===== src/rtl/alu_mdu.sv =====
// Single-issue ALU plus iterative multiply/divide unit with a valid/ready handshake.
// ALU ops and divide special cases finish in one cycle; multiply and divide take XLEN iterations.
module alu_mdu #(
  parameter int XLEN = 32,
  parameter int SHW  = $clog2(XLEN)
) (
  input  logic            clk,
  input  logic            rst_n,
  input  logic            flush,
  input  logic            in_valid,
  output logic            in_ready,
  input  logic [4:0]      op,
  input  logic [XLEN-1:0] a,
  input  logic [XLEN-1:0] b,
  output logic            out_valid,
  input  logic            out_ready,
  output logic [XLEN-1:0] result,
  output logic            zero
);

  localparam int CW = $clog2(XLEN) + 1;

  typedef enum logic [1:0] {IDLE, CALC, DONE} state_t;
  typedef enum logic [4:0] {
    OP_ADD = 5'd0,  OP_SUB = 5'd1,  OP_XOR = 5'd2,  OP_OR  = 5'd3,
    OP_AND = 5'd4,  OP_SLL = 5'd5,  OP_SRL = 5'd6,  OP_SRA = 5'd7,
    OP_SLT = 5'd8,  OP_SLTU = 5'd9, OP_PASS = 5'd10,
    OP_MUL = 5'd16, OP_MULH = 5'd17, OP_MULHSU = 5'd18, OP_MULHU = 5'd19,
    OP_DIV = 5'd20, OP_DIVU = 5'd21, OP_REM = 5'd22, OP_REMU = 5'd23
  } op_e;

  state_t              state;
  logic [2:0]          mop_q;
  logic [2*XLEN-1:0]   acc;      // multiply: {partial high, multiplier}; divide: {remainder, quotient}
  logic [XLEN-1:0]     mcand;    // multiplicand or divisor magnitude
  logic                neg_q;
  logic                rneg_q;
  logic [CW-1:0]       cnt;

  logic                accept, is_mdu, is_div, div_zero, div_ovf;
  logic                a_signed, b_signed, a_neg, b_neg;
  logic [XLEN-1:0]     a_mag, b_mag, alu_res, mdu_res;
  logic [XLEN:0]       mul_sum, div_rs, div_diff;
  logic [2*XLEN-1:0]   acc_nxt, prod;

  assign in_ready = rst_n && (state == IDLE);
  assign accept   = in_valid && in_ready;

  assign is_mdu   = (op[4:3] == 2'b10);
  assign is_div   = is_mdu && op[2];
  assign a_signed = (op == OP_MULH) || (op == OP_MULHSU) || (op == OP_DIV) || (op == OP_REM);
  assign b_signed = (op == OP_MULH) || (op == OP_DIV) || (op == OP_REM);
  assign a_neg    = a_signed && a[XLEN-1];
  assign b_neg    = b_signed && b[XLEN-1];
  assign a_mag    = a_neg ? -a : a;
  assign b_mag    = b_neg ? -b : b;
  assign div_zero = is_div && (b == '0);
  assign div_ovf  = ((op == OP_DIV) || (op == OP_REM)) &&
                    (a == {1'b1, {(XLEN-1){1'b0}}}) && (&b);

  // Single-cycle results, including the divide corner cases that bypass iteration.
  always_comb begin
    // NOTE: default assignment first so every path drives alu_res and no latch is inferred.
    alu_res = a;
    case (op)
      OP_ADD:  alu_res = a + b;
      OP_SUB:  alu_res = a - b;
      OP_XOR:  alu_res = a ^ b;
      OP_OR:   alu_res = a | b;
      OP_AND:  alu_res = a & b;
      OP_SLL:  alu_res = a << b[SHW-1:0];
      OP_SRL:  alu_res = a >> b[SHW-1:0];
      OP_SRA:  alu_res = $signed(a) >>> b[SHW-1:0];
      OP_SLT:  alu_res = {{(XLEN-1){1'b0}}, $signed(a) < $signed(b)};
      OP_SLTU: alu_res = {{(XLEN-1){1'b0}}, a < b};
      OP_DIV, OP_DIVU: alu_res = div_zero ? '1 : a;
      OP_REM, OP_REMU: alu_res = div_zero ? a : '0;
      default: alu_res = a;
    endcase
  end

  // One radix-2 step: shift-add for multiply, restoring subtract for divide.
  always_comb begin
    mul_sum  = {1'b0, acc[2*XLEN-1:XLEN]} + ({1'b0, mcand} & {(XLEN+1){acc[0]}});
    div_rs   = {acc[2*XLEN-1:XLEN], acc[XLEN-1]};
    div_diff = div_rs - {1'b0, mcand};
    if (!mop_q[2])
      acc_nxt = {mul_sum, acc[XLEN-1:1]};
    else if (!div_diff[XLEN])
      acc_nxt = {div_diff[XLEN-1:0], acc[XLEN-2:0], 1'b1};
    else
      acc_nxt = {div_rs[XLEN-1:0], acc[XLEN-2:0], 1'b0};
  end

  always_comb begin
    prod = neg_q ? -acc_nxt : acc_nxt;
    case (mop_q)
      3'b000:               mdu_res = prod[XLEN-1:0];
      3'b001, 3'b010, 3'b011: mdu_res = prod[2*XLEN-1:XLEN];
      3'b100, 3'b101:       mdu_res = neg_q ? -acc_nxt[XLEN-1:0] : acc_nxt[XLEN-1:0];
      default:              mdu_res = rneg_q ? -acc_nxt[2*XLEN-1:XLEN] : acc_nxt[2*XLEN-1:XLEN];
    endcase
  end

  // NOTE: sequential state uses non-blocking assignments only, so every flop samples pre-edge values.
  always_ff @(posedge clk or negedge rst_n) begin
    if (!rst_n) begin
      state     <= IDLE;
      out_valid <= 1'b0;
      result    <= '0;
      zero      <= 1'b1;
      cnt       <= '0;
      mop_q     <= '0;
      acc       <= '0;
      mcand     <= '0;
      neg_q     <= 1'b0;
      rneg_q    <= 1'b0;
    end else if (flush) begin
      state     <= IDLE;
      out_valid <= 1'b0;
      cnt       <= '0;
    end else begin
      case (state)
        IDLE: if (accept) begin
          mop_q <= op[2:0];
          if (is_mdu && !div_zero && !div_ovf) begin
            acc    <= {{XLEN{1'b0}}, is_div ? a_mag : b_mag};
            mcand  <= is_div ? b_mag : a_mag;
            neg_q  <= a_neg ^ b_neg;
            rneg_q <= a_neg;
            cnt    <= '0;
            state  <= CALC;
          end else begin
            result    <= alu_res;
            zero      <= (alu_res == '0);
            out_valid <= 1'b1;
            state     <= DONE;
          end
        end
        CALC: begin
          acc <= acc_nxt;
          cnt <= cnt + 1'b1;
          if (cnt == CW'(XLEN-1)) begin
            result    <= mdu_res;
            zero      <= (mdu_res == '0);
            out_valid <= 1'b1;
            cnt       <= '0;
            state     <= DONE;
          end
        end
        DONE: if (out_ready) begin
          out_valid <= 1'b0;
          state     <= IDLE;
        end
        default: state <= IDLE;
      endcase
    end
  end

endmodule

===== config.mk =====
export PLATFORM = ihp-sg13g2
export DESIGN_NAME = alu_mdu
export DESIGN_NICKNAME = d
export VERILOG_FILES = /design/src/rtl/alu_mdu.sv
export SDC_FILE = /design/constraint.sdc
export NUM_CORES = 1
export LEC_CHECK = 0
export BUFFER_PORTS_ARGS = -buffer_cell sg13g2_buf_2
export CORE_MARGIN = 25
export CORE_UTILIZATION = 57
export DETAILED_ROUTE_END_ITERATION = 6
export MAX_ROUTING_LAYER = Metal4
export PLACE_DENSITY = 0.74
export RECOVER_POWER = 100
export SLEW_MARGIN = 0
export SYNTH_ARGS = -nofsm -noshare
export SYNTH_HDL_FRONTEND = slang
export SYNTH_SLANG_ARGS = --single-unit

===== constraint.sdc =====
create_clock -name clk -period 3.9 [get_ports clk]
set_clock_uncertainty 0.05 [all_clocks]
set_input_delay 0.585 -clock clk [delete_from_list [all_inputs] [get_ports clk]]
set_output_delay 0.585 -clock clk [all_outputs]
set_load 0.005 [all_outputs]

# ---- After elaboration in Yosys (flattened, before gate mapping)
# Index checks and enable logic that the tools add are counted.
dict set report totals {
  output_inout_bits 35
  ramBits 0
  latch_bits 0
  mem_count 0
  rom_bits 0
  regBits 143
}
dict set report op_classes {
  n_reduce_logical 39
  div 0
  n_lt_le_gt_ge 2
  eq_ne 34
  n_bitwise 6
  mul 0
  n_mux 41
  n_shift 3
  add_sub_neg 10
}
# cell n
set op_table {}
lappend op_table {{one-hot mux 32 bit (12 select lines)} 1}
lappend op_table {{2-to-1 mux 32 bit} 11}
lappend op_table {{2-to-1 mux 64 bit} 5}
lappend op_table {{negator 32 bit} 4}
lappend op_table {{one-hot mux 64 bit (2 select lines)} 1}
lappend op_table {{logical NOT 32 bit} 3}
lappend op_table {{one-hot mux 32 bit (3 select lines)} 1}
lappend op_table {{< comparator 32 bit} 2}
lappend op_table {{negator 64 bit} 1}
lappend op_table {{one-hot mux 32 bit (2 select lines)} 1}
lappend op_table {{adder 32 x 33 -> 33 bit} 1}
lappend op_table {{bitwise AND 32 x 33 -> 33 bit} 1}
lappend op_table {{subtractor 33 x 32 -> 33 bit} 1}
lappend op_table {{adder 32 bit} 1}
lappend op_table {{bitwise AND 32 bit} 1}
lappend op_table {{equality test 32 bit, second input constant} 1}
lappend op_table {{bitwise OR 32 bit} 1}
lappend op_table {{AND reduction 32 bit} 1}
lappend op_table {{left shift 32 x 5 -> 32 bit} 1}
lappend op_table {{>> shifter 32 x 5 -> 32 bit} 1}
lappend op_table {{>>> shifter 32 x 5 -> 32 bit} 1}
lappend op_table {{subtractor 32 bit} 1}
lappend op_table {{bitwise XOR 32 bit} 1}
lappend op_table {{equality test 5 bit, second input constant} 6}
lappend op_table {{38 further kinds} 86}

# ---- Longest topological paths before layout
# Gate-level depths: netlist of the first run.
dict set report logic_depth {
  ltp_word 10
  depth_mapped 27
  depth_no_buf 18
}

# ---- Worst setup path after synthesis of the first run
# Ideal clock, no wire load.
dict set report synth_timing {
  path_type {input to register}
  start {input port a[0]}
  end {register zero}
  arrival_time_ns 3.330
  cell_stages 24
  n_path_buf 6
  required_time_ns 3.717
  path_slack_ns 0.387
  path_cell_list {buf_4 -> or4_1 -> buf_1 -> nor4_2 -> nand4_1 -> nor4_2 -> nand4_1 -> buf_1 -> or4_1 -> buf_1 -> or3_1 -> buf_1 -> nor2_1 -> and4_1 -> nor3_1 -> a21o_1 -> buf_4 -> inv_2 -> nand4_1 -> or4_1 -> nor4_1 -> nand4_1 -> nor4_2 -> a221oi_1}
}
dict set report synth_via {
  elab_chain_len 7
  elab_cells_between_ends 24
  classes_between {2 x add/sub; 2 x order compare; 2 x eq/ne; 3 x shift; 6 x mux; 3 x bitwise; 6 x reduce/logical}
}
# item line
set synth_lines {}
lappend synth_lines {{start: declaration} 13} ;# input logic [XLEN-1:0] a,
lappend synth_lines {{branches (longest 7 deep; another with subtractor 32 bit)} --}
lappend synth_lines {{end signal: assignment} 135} ;# zero <= (alu_res == '0);
lappend synth_lines {{end signal: assignment} 145} ;# zero <= (mdu_res == '0);
lappend synth_lines {{end: declaration} 18} ;# output logic zero
# Several ways; the timed one is not identified. The select of a mux whose other input is x is not followed.
# A chain may end at the register's enable or synchronous reset.

# ---- Worst setup path after layout of the first run
dict set report layout_timing {
  start {register mcand[4]}
  end {register result[31]}
}
dict set report layout_via {
  elab_chain_len 8
  elab_cells_between_ends 14
  classes_between {5 x add/sub; 8 x mux; 1 x bitwise}
}
# item line
set layout_lines {}
lappend layout_lines {{start: declaration} 35} ;# logic [XLEN-1:0] mcand;
lappend layout_lines {{start signal: assignment} 128} ;# mcand <= is_div ? b_mag : a_mag;
lappend layout_lines {{subtractor 33 x 32 -> 33 bit or bitwise AND 32 x 33 -> 33 bit (tied branches)} {86, 84}}
lappend layout_lines {{2-to-1 mux 64 bit or adder 32 x 33 -> 33 bit (tied branches)} {89, 84}}
lappend layout_lines {{2-to-1 mux 64 bit *} 87} ;# if (!mop_q[2])
lappend layout_lines {{negator 64 bit (tied with other cells)} 96} ;# prod = neg_q ? -acc_nxt : acc_nxt;
lappend layout_lines {{2-to-1 mux 64 bit (tied with other cells)} 96}
lappend layout_lines {{one-hot mux 32 bit (3 select lines) *} 97} ;# case (mop_q)
lappend layout_lines {{2-to-1 mux 32 bit *} 143} ;# if (cnt == CW'(XLEN-1)) begin
lappend layout_lines {{one-hot mux 32 bit (2 select lines) *} 123} ;# case (state)
lappend layout_lines {{end signal: assignment} 134} ;# result <= alu_res;
lappend layout_lines {{end signal: assignment} 144} ;# result <= mdu_res;
lappend layout_lines {{end: declaration} 17} ;# output logic [XLEN-1:0] result,
# Every way passes the cells marked *; elsewhere a longest branch is shown, timed or not. The select of a mux whose other input is x is not followed.

==> results.md, run 1 <==
* Worst path required time at 4.01 ns
* #FFs+latches synth at 143
* CTS root buf: buf_16
* Crit share post-route at 99.7%
* Setup ws final at 0.0104 ns
* Setup WS pre-CTS at -0.0601 ns
* Status: finished, violations left
* # port buffers at 108
* Largest net degree at the start of global routing at 17
* Avg WL per Cell at 33.9 um
* Initial antenna violation count at 0
* Worst Tran Pin Value at 0.605 ns
* HP Class: flip-flop to flip-flop
* Wl on Metal2 at 65,800 um
* Switching Fraction at 43.0%
* Vias per std cell at 7.52
* Tapcells inserted at 0
* Clk sinks at 143
* Fin util at 62.1%
* First-pass iteration count of the detailed router at 5
* # IOs at 109
* Violated checks: fanout limit
* Flop2flop setup slack at 0.01 ns
* Routed WL at 162,000 um
* Sequential-to-total area share from yosys stat at 13.8%
* Top Family by Delay on Critical Path: simple AND/OR/NAND/NOR gates
* Overall power at 12.4 mW
* YS warnings at 1
* Clk slew on worst S/H paths at 0.02 ns
* CP Max Fanout at 7
* CP Class: flip-flop to flip-flop
* RePlAce Congestion at 0.844
* Count of cell types in the netlist at 46
* Setup crit end kind: flip-flop
* Synth Instances at 4,427
* CP arrival at 4.00 ns
* Largest family of logic cells by synthesized area: simple AND/OR/NAND/NOR gates
* Crit path top cell by count: o21ai_1
* Switching pwr at 5.34 mW
* Period minus WS final at 3.89 ns
* Unrepaired setup endpoints after global routing: true
* Cells along the critical path: nand2b_1, nand4_1, nor3_2, a221oi_1, buf_2, a21o_2, o21ai_1, buf_2, xnor2_1, buf_8, and4_1, a221oi_1, or4_1, or3_2, nor4_2, nand2_2, nor4_2, mux2_1, o21ai_1, buf_2, buf_1, o21ai_1, o21ai_1
* Buffers & Inverters on Critical Path at 5
* Simple-gate share of the synthesized area at 31.8%
* # Max-Cap Violations at 0
* Remaining DRCs at 0
* Die width at 349 um
* Cell leakage power at 2340 nW
* Metal4 wire len at 27,000 um
* Max H-tree Level at 5
* Post-Syn Nets at 4,501
* Compound-Gate Fraction of Synth Area at 22.4%
* Slew Limit Headroom at 75.9%
* Area of the multi-input gates at 37,000 um2
* Pwr dens at 228 nW/um2
* Fmax at 0.257 GHz
* Metal3 wire length at 69,200 um
* Seq pwr share at 22.2%
* Via count at 35,935
* Clock network power share at 20.3%
* P_int at 7.09 mW
* Fillers at 4,965
* Logic pwr share at 57.4%
* CTS Hold Bufs at 0
* Tot GR Track Use at 22.9%
* Max incr delay on CP at 0.26 ns
* DR top layer: Metal4
* Initial core utilization at 57.9%
* CTS tree: done
* Register area at 7020 um2
* Die Span Y at 349 um
* Initial DRC Count at 4,357
* Number of cell rows at 78
* Synth-to-layout area growth at 7.37%
* Avg Cell Area, Syn at 11.5 um2
* Vias in the first global route at 32,395
* Remaining Overflow, GRT at 0
* ANT cells at 0
* Pins over their fanout limit at 1
* Mux share of post-synthesis cell area at 10.7%
* Clock latency on the worst-skew pair at 0.30 ns
* Fraction of layout cells with a size suffix above 1 at 6.70%
* DPL Wire Length at 131,000 um
* VDD IR max at 10.3 mV
* Post-Syn Area at 50,900 um2
* Worst-case clock buffer depth at 3
* CP startpoint kind: flip-flop
* # setup viols final at 0
* Die area at 122,000 um2
* Core area at 87,900 um2
* Global-route wire length before repair at 237,000 um
* Post-synthesis xor/xnor area fraction at 7.48%
* Slowest-stage cell, CP: or4_1
* Hold Vio Cnt, Final at 0
* Final antenna-violating net count at 0
* Slew Limit Fails at 0
* TNS Setup at 0 ns
* CTS Buf Count at 49
* Fin nets at 4,839
* Post-synth top flop: dfrbpq_1
* WHS at 0.233 ns
synthesized netlist by cell type (all sizes together) (100+ instances only):
cell | number | share of area (%)
nor2 | 392 | 5.6
nor3 | 147 | 2.7
xnor2 | 200 | 5.7
nand3 | 164 | 2.9
buf | 648 | 12
a21oi | 318 | 5.7
inv | 157 | 1.7
and2 | 101 | 1.8
mux2 | 201 | 7.2
a221oi | 147 | 4.2
nand2 | 526 | 7.5
dfrbpq | 143 | 14
o21ai | 496 | 8.8
a22oi | 100 | 2.1
stage by stage:
step           cells  instance area [um2]
2_1_floorplan   4427                50900
3_3_place_gp    4640                51600
3_5_place_dp    4641                51600
4_1_cts         4713                54000
5_1_grt         4778                54600
6_report        4778                54600
power by group through the flow:
| stage | clock [mW] | combinational (mW) | sequential, mW |
|---|---|---|---|
| after global placement | 0 | 6.45 | 2.75 |
| after floorplan | 0 | 5.07 | 2.61 |
| after detailed placement | 0 | 6.52 | 2.76 |
| after global routing | 2.59 | 7.64 | 2.80 |
| final | 2.53 | 7.14 | 2.76 |
| after CTS | 2.51 | 6.65 | 2.75 |
layout by cell type, fill, tap and decap left out, types with 6 or more instances in the layout:
| master | n |
|---|---|
| buf_1 | 754 |
| nand2_1 | 523 |
| o21ai_1 | 496 |
| nor2_1 | 388 |
| a21oi_1 | 315 |
| xnor2_1 | 200 |
| mux2_1 | 195 |
| nand3_1 | 164 |
| inv_1 | 162 |
| buf_2 | 152 |
| a221oi_1 | 147 |
| nor3_1 | 137 |
| dfrbpq_1 | 135 |
| and2_1 | 100 |
| a22oi_1 | 100 |
| nand2b_1 | 86 |
| nand4_1 | 78 |
| nor2b_1 | 73 |
| xor2_1 | 62 |
| a21o_1 | 61 |
| nor4_1 | 51 |
| or2_1 | 50 |
| buf_16 | 49 |
| mux4_1 | 47 |
| nand3b_1 | 36 |
| and3_1 | 29 |
| or3_1 | 25 |
| or4_1 | 23 |
| nor4_2 | 23 |
| and4_1 | 21 |
| buf_4 | 19 |
| buf_8 | 11 |
| inv_2 | 10 |
| nor3_2 | 10 |
| dfrbpq_2 | 8 |
| mux2_2 | 6 |
worst min-delay path, stage by stage, from the launching register on:
cell,delay [ns]
dfrbpq_1,0.17
nand2_1,0.04
o21ai_1,0.04
flip-flops by register name, indices dropped and copies added (netlist names):
register / flops
rneg_q: 1
mop_q: 3
neg_q: 1
cnt: 6
mcand: 32
zero: 1
result: 32
acc: 64
out_valid: 1
state: 2
metal layers:
metal   vias up  track usage, %
Metal5        -               -
Metal2    16533            39.5
Metal3     3222            25.2
Metal4        0            3.41
Metal1    16180               -
final cells by class:
class	instances	share of cell area, %
Timing Repair Buffer	936	13.5
Sequential cell	143	12.9
Clock buffer	49	4.07
Clock inverter	15	0.149
Inverter	157	1.60
Multi-Input combinational cell	3478	67.8
worst paths after layout:
path / from / to / cells after the start
worst max-delay path: mcand[4] / result[31] / 23
worst min-delay path: result[23] / result[23] / 2
worst max register to register: mcand[4] / result[31] / 23
worst min register to register: result[23] / result[23] / 2
max in group asynchronous: rst_n / result[18] / 8
min in group asynchronous: rst_n / acc[57] / 1
timing repair:
item | CTS | global route
endpoints found under the setup margin | 2 | 12
pin swaps | 6 | 52
setup buffers | 8 | 65
gates resized for setup | 4 | 55
cell families after synthesis:
kind of cell,count (synthesis)
compound gates,1124
xor+xnor,262
buf+inv,806
flops,143
mux,248
simple gates,1844
No activity file was read; power rests on OpenSTA's default activity.
==> inputs of run 2 (changes only) <==
--- a/config.mk
+++ b/config.mk
@@ -5,6 +5,7 @@
 export SDC_FILE = /design/constraint.sdc
 export NUM_CORES = 1
 export LEC_CHECK = 0
+export ABC_AREA = 1
 export BUFFER_PORTS_ARGS = -buffer_cell sg13g2_buf_2
 export CORE_MARGIN = 25
 export CORE_UTILIZATION = 57
==> constraint.sdc (replaced) <==
create_clock -name clk -period 4.8 [get_ports clk]
set_clock_uncertainty 0.05 [all_clocks]
set_input_delay 0.72 -clock clk [delete_from_list [all_inputs] [get_ports clk]]
set_output_delay 0.72 -clock clk [all_outputs]
set_load 0.005 [all_outputs]
==> run 2 against run 1 <==
The flow still finishes with violations (fanout limit); via count fell by 17%; synthesized cell count fell by 6.6%; count of clock-buffer cells in the layout did not move; non-clock buffer count fell by 421; combinational power fell by 5.2%; power fell by 12%; sequential share of layout area rose by 2.8 points; cell count fell by 7.7%; die area fell by 13%; flip-flop and latch count did not move; fmax fell by 15%.
==> results.md, run 2 <==
* Max incr delay on CP at 0.24 ns
* Tot GR Track Use at 20.5%
* Remaining DRCs at 0
* Post-Syn Nets at 4,207
* Post-Syn Area at 43,200 um2
* ANT cells at 0
* Vias in the first global route at 27,206
* Clk sinks at 143
* Setup crit end kind: flip-flop
* Worst path required time at 5.02 ns
* Initial DRC Count at 2,712
* YS warnings at 1
* First-pass iteration count of the detailed router at 7
* Slowest-stage cell, CP: nand4_1
* CTS Buf Count at 49
* Hold Vio Cnt, Final at 0
* Final antenna-violating net count at 0
* # Max-Cap Violations at 0
* Global-route wire length before repair at 187,000 um
* Largest net degree at the start of global routing at 17
* Fraction of layout cells with a size suffix above 1 at 10.8%
* Clock latency on the worst-skew pair at 0.38 ns
* DPL Wire Length at 106,000 um
* Flop2flop setup slack at 0.23 ns
* Most frequent cells after synthesis: nand2_1, o21ai_1, inv_1
* Post-synth top flop: dfrbpq_1
* Commonest non-fill, non-tap cell in the layout: nand2_1
* Avg Cell Area, Syn at 10.5 um2
* Setup WS pre-CTS at -0.107 ns
* Tapcells inserted at 0
* Number of flip-flops in the largest register at 64
* Vias per std cell at 6.79
* Routed WL at 126,000 um
* HP Class: flip-flop to flip-flop
* Setup ws final at 0.228 ns
* Switching pwr at 5.22 mW
* Initial antenna violation count at 0
* Yosys top cell area share at 16.2%
* Sequential-to-total area share from yosys stat at 16.2%
* VDD IR max at 16.1 mV
* CP arrival at 4.79 ns
* Overall power at 10.9 mW
* CP Class: flip-flop to flip-flop
* Worst reg2reg path endpoint: zero
* Worst Tran Pin Value at 0.594 ns
* Clk slew on worst S/H paths at 0.03 ns
* Switching Fraction at 47.8%
* Cell leakage power at 2030 nW
* Slew Limit Fails at 0
* Via count at 29,926
* Crit path top cell by count: nand2_2
* # port buffers at 108
* Max H-tree Level at 5
* Count of cell types in the netlist at 41
* Synth-to-layout area growth at 3.68%
* # setup viols final at 0
* Most frequent cells in the layout: nand2_1, inv_1, o21ai_1
* Top flop regs: acc (64), mcand (32), result (32)
* Logic pwr share at 62.0%
* Status: finished, violations left
* Crit share post-route at 95.2%
* Remaining Overflow, GRT at 0
* Fin nets at 4,470
* Initial core utilization at 57.9%
* CP startpoint kind: flip-flop
* CTS root buf: buf_8
* Die width at 325 um
* Period minus WS final at 4.57 ns
* Worst reg2reg path depth at 51
* Fmax at 0.219 GHz
* Number of cell rows at 72
* Synth Instances at 4,133
* Avg WL per Cell at 28.5 um
* Clock network power share at 13.3%
* Seq pwr share at 24.7%
* #FFs+latches synth at 143
* # IOs at 109
* CP Max Fanout at 5
* Layout Cells excl Fill at 4,409
* Most numerous cell in the Yosys netlist: nand2_1
* Core area at 74,700 um2
* Design area at 44,800 um2
* CTS tree: done
* Placed cell areas at 42,900 um2
* RePlAce Congestion at 0.862
* Pins over their fanout limit at 1
* Worst-case clock buffer depth at 3
* Violated checks: fanout limit
* Die area at 106,000 um2
* Worst hold start: cnt[5]
* Unrepaired setup endpoints after global routing: true
* Hold Path Sink: cnt[5]
* Biggest register: acc
* Pwr dens at 244 nW/um2
* Top cells by area, synth: dfrbpq_1, nand2_1, o21ai_1
* P_int at 5.70 mW
* Placed cells at 4,307
* Hold Path Stages at 2
* R2R Path Start: acc[32]
* Top cell type by total area after synthesis: dfrbpq_1
* Slew Limit Headroom at 76.3%
* WHS at 0.224 ns
* Die Span Y at 325 um
-- run 2: cell types whose count changed in the layout (fill, tap and decap cells not counted), sizes merged, moves of 102 or more --
cell / change
a21oi: +130
a221oi: -121
buf: -421
inv: +333
mux2: -149
nand2: +339
nand3: +132
nor2: +102
xnor2: -104
-- run 2: power by group through the flow --
| stage | Combinational, mW | Sequential (mW) | Clock (mW) |
|---|---|---|---|
| after CTS | 6.43 | 2.69 | 1.46 |
| final | 6.77 | 2.69 | 1.46 |
| after global placement | 6.28 | 2.69 | 0 |
| after detailed placement | 6.37 | 2.70 | 0 |
| after floorplan | 5.12 | 2.55 | 0 |
| after global routing | 7.41 | 2.74 | 1.52 |
-- run 2: final cells by class --
| class | instances | area [um2] |
|---|---|---|
| clock inverter | 15 | 81.6 |
| fill | 4541 | 29900 |
| clock buffer | 49 | 1500 |
| sequential | 143 | 7010 |
| timing repair buffer | 515 | 4080 |
| multi-input combinational | 3197 | 29300 |
| inverter | 490 | 2810 |
-- run 2: critical path, delay by kind of cell, from the launching register on --
family,cells,cell delay (ns)
compound gates,1,0.16
buf+inv,3,0.43
flops,1,0.22
simple gates,47,3.60
-- run 2: logic make-up (layout without fill, tap and decap cells) --
kind of cell | after synthesis | in the layout | synth area share [%]
xor gates and xnor gates | 112 | 112 | 3.76
and+or+nand+nor | 2010 | 2010 | 39.4
DFF | 143 | 143 | 16.2
buffers and inverters | 793 | 1069 | 16.1
muxes | 52 | 52 | 2.18
AOI/OAI and AO/OA | 1023 | 1023 | 22.4
-- run 2: worst max path at each step --
stage / start / end / cells after the start
6_report: acc[32] / zero / 51
5_1_grt: acc[32] / zero / 51
4_1_cts: acc[32] / zero / 55
3_5_place_dp: a[1] / result[11] / 41
3_3_place_gp: a[1] / result[11] / 41
2_1_floorplan: a[1] / zero / 44
-- run 2: stage by stage --
step / util, % / setup TNS [ns]
final: 60.0 / 0
after global routing: 60.0 / -0.239
after CTS: 59.5 / 0
after detailed placement: 57.4 / -0.577
after global placement: 57.4 / 0
after floorplan: - / 0
-- run 2: timing repair --
item                                    4_1_cts  5_1_grt
resized for setup                             0       28
hold buffers                                  0        0
endpoints found under the setup margin        0       49
setup buffers                                 0       38
-- run 2: metal layers --
metal	vias to the layer above	GRT usage [%]	wire [um]
Metal5	-	-	0
Metal2	13593	36.4	55300
Metal1	14134	-	-
Metal4	0	2.70	18500
Metal3	2199	22.0	51900
==> inputs of run 3 (changes only) <==
--- a/config.mk
+++ b/config.mk
@@ -5,7 +5,7 @@
 export SDC_FILE = /design/constraint.sdc
 export NUM_CORES = 1
 export LEC_CHECK = 0
-export ABC_AREA = 1
+export ABC_AREA = 0
 export BUFFER_PORTS_ARGS = -buffer_cell sg13g2_buf_2
 export CORE_MARGIN = 25
 export CORE_UTILIZATION = 57
==> run 3 against run 2 <==
The flow finishes with violations (DRC, fanout limit); non-clock buffer count grew 91; highest routed layer unchanged; core utilization shrank 1.3 points; die area grew 15%; critical endpoint unchanged; sequential power shrank 15%; critical path depth shrank 30; worst setup slack is essentially flat; combinational power shrank 26%; global-route usage grew 1.6 points; flip-flop and latch count is the same; count of clock-buffer cells in the layout is the same.
==> results.md, run 3 (same netlist as run 1, synthesis figures left out) <==
* CP Class: flip-flop to flip-flop
* Metal3 wire length at 67,900 um
* Placed cells at 4,373
* Number of cell rows at 78
* CTS Hold Bufs at 0
* Top flop regs: acc (64), mcand (32), result (32)
* Metal4 wire len at 23,100 um
* CP Max Fanout at 8
* Die width at 349 um
* Tot GR Track Use at 22.1%
* Cell leakage power at 2490 nW
* Fmax at 0.219 GHz
* Via count at 34,573
* Switching pwr at 4.04 mW
* Cells along the critical path: buf_1, nand2b_1, nand4_1, nor3_1, a221oi_1, a21o_2, o21ai_1, xnor2_1, buf_1, buf_1, or4_1, nand4_1, nor4_2, and4_1, and3_1, mux2_1, nor2_1, nor4_1, nand4_1, nor4_2, a221oi_1
* VDD IR max at 6.33 mV
* Remaining Overflow, GRT at 0
* Top Family by Delay on Critical Path: simple AND/OR/NAND/NOR gates
* Most frequent cells in the layout: buf_1, nand2_1, o21ai_1
* Pwr dens at 181 nW/um2
* Worst-case clock buffer depth at 3
* Wl on Metal2 at 63,700 um
* Slowest-stage cell, CP: nor4_1
* First-pass iteration count of the detailed router at 7
* Fraction of layout cells with a size suffix above 1 at 3.80%
* Biggest register: acc
* P_int at 5.30 mW
* Buffers & Inverters on Critical Path at 3
* Die Span Y at 349 um
* RePlAce Congestion at 0.860
* ANT cells at 0
* # Max-Cap Violations at 0
* Remaining DRCs at 1
* Seq pwr share at 24.4%
* Avg WL per Cell at 34.8 um
* Pins over their fanout limit at 1
* TNS Setup at 0 ns
* Final antenna-violating net count at 0
* Tapcells inserted at 0
* Slew Limit Headroom at 73.5%
* Initial core utilization at 57.9%
* Max H-tree Level at 5
* Global-route wire length before repair at 229,000 um
* Vias per std cell at 7.77
* Max incr delay on CP at 0.38 ns
* Commonest non-fill, non-tap cell in the layout: buf_1
* Die area at 122,000 um2
* Setup WS pre-CTS at 0.264 ns
* Logic pwr share at 53.5%
* WHS at 0.233 ns
* Synth-to-layout area growth at 1.37%
* DPL Wire Length at 127,000 um
* Worst path required time at 4.95 ns
* # setup viols final at 0
* Slew Limit Fails at 0
* HP Class: flip-flop to flip-flop
* Status: finished, violations left
* Flop2flop setup slack at 0.23 ns
* Violated checks: DRC, fanout limit
* Clk sinks at 143
* Clk slew on worst S/H paths at 0.02 ns
* Worst Tran Pin Value at 0.664 ns
* Routed WL at 155,000 um
* CTS Buf Count at 49
* CTS tree: done
* CTS root buf: buf_16
* Initial DRC Count at 4,200
* # IOs at 109
* Period minus WS final at 4.57 ns
* Core area at 87,900 um2
* Clock latency on the worst-skew pair at 0.43 ns
* Initial antenna violation count at 0
* Number of flip-flops in the largest register at 64
* CP startpoint kind: flip-flop
* Layout Cells excl Fill at 4,448
* Vias in the first global route at 31,409
* Setup crit end kind: flip-flop
* Setup ws final at 0.228 ns
* # port buffers at 108
* Fin nets at 4,509
* Largest net degree at the start of global routing at 17
* Hold Vio Cnt, Final at 0
* Switching Fraction at 43.3%
* Crit share post-route at 95.3%
* CP arrival at 4.72 ns
* Clock network power share at 22.1%
[run 3: cell count changes in the layout (fill, tap and decap cells not counted), moves of 78 or more]
cell / before / now
nand2_1: 704 / 525
xnor2_1: 96 / 200
a21oi_1: 437 / 318
a221oi_1: 26 / 147
nand2_2: 161 / 1
inv_1: 463 / 165
nor2_2: 81 / 3
mux2_1: 52 / 197
and2_1: 13 / 101
nand3_1: 296 / 164
buf_1: 414 / 530
[run 3: final timing paths]
| path | from | endpoint | cells past startpoint |
|---|---|---|---|
| setup / recovery | acc[36] | zero | 21 |
| max in group asynchronous | rst_n | mcand[11] | 9 |
| hold reg to reg | result[24] | result[24] | 2 |
| setup reg to reg | acc[36] | zero | 21 |
| min in group asynchronous | rst_n | mcand[25] | 2 |
| hold / removal | result[24] | result[24] | 2 |
[run 3: repair_timing]
item | CTS | global route
resized for setup | 0 | 1
setup buffers | 0 | 11
endpoints found under the setup margin | 0 | 1
[run 3: worst register-to-register path: cells and delay by family (launching register included)]
kind / cells / stage delay (ns)
simple gates: 12 / 2.31
mux: 1 / 0.14
xor+xnor: 1 / 0.21
buf+inv: 3 / 0.57
compound gates: 4 / 0.84
flops: 1 / 0.22
[run 3: stage by stage]
step / instance area, um2 / power, mW / utilization [%]
after global placement: 49200 / 6.97 / 56.0
after detailed placement: 49200 / 7.02 / 56.0
final: 51600 / 9.33 / 58.7
after floorplan: 50900 / 6.24 / -
after global routing: 51600 / 9.81 / 58.7
after CTS: 51500 / 9.12 / 58.7
[run 3: power groups by stage]
stage	registers [mW]	logic [mW]	clock network, mW
floorplan	2.12	4.12	0
global placement	2.27	4.70	0
detailed placement	2.28	4.74	0
CTS	2.27	4.79	2.05
global route	2.31	5.38	2.12
finish	2.28	5.00	2.06
[run 3: final cells by class]
class | count | area [um2]
clock buffer | 49 | 2220
sequential | 143 | 7010
clock inverter | 15 | 81.6
timing repair buffer | 606 | 4560
inverter | 157 | 867
multi-input combinational | 3478 | 36800
fill | 5145 | 36300
[run 3: per-layer routing]
metal	global-route usage [%]	share of wire, %	vias up
Metal4	2.30	15	0
Metal3	24.9	44	2878
Metal1	-	-	15482
Metal5	-	0	-
Metal2	38.5	41	16213
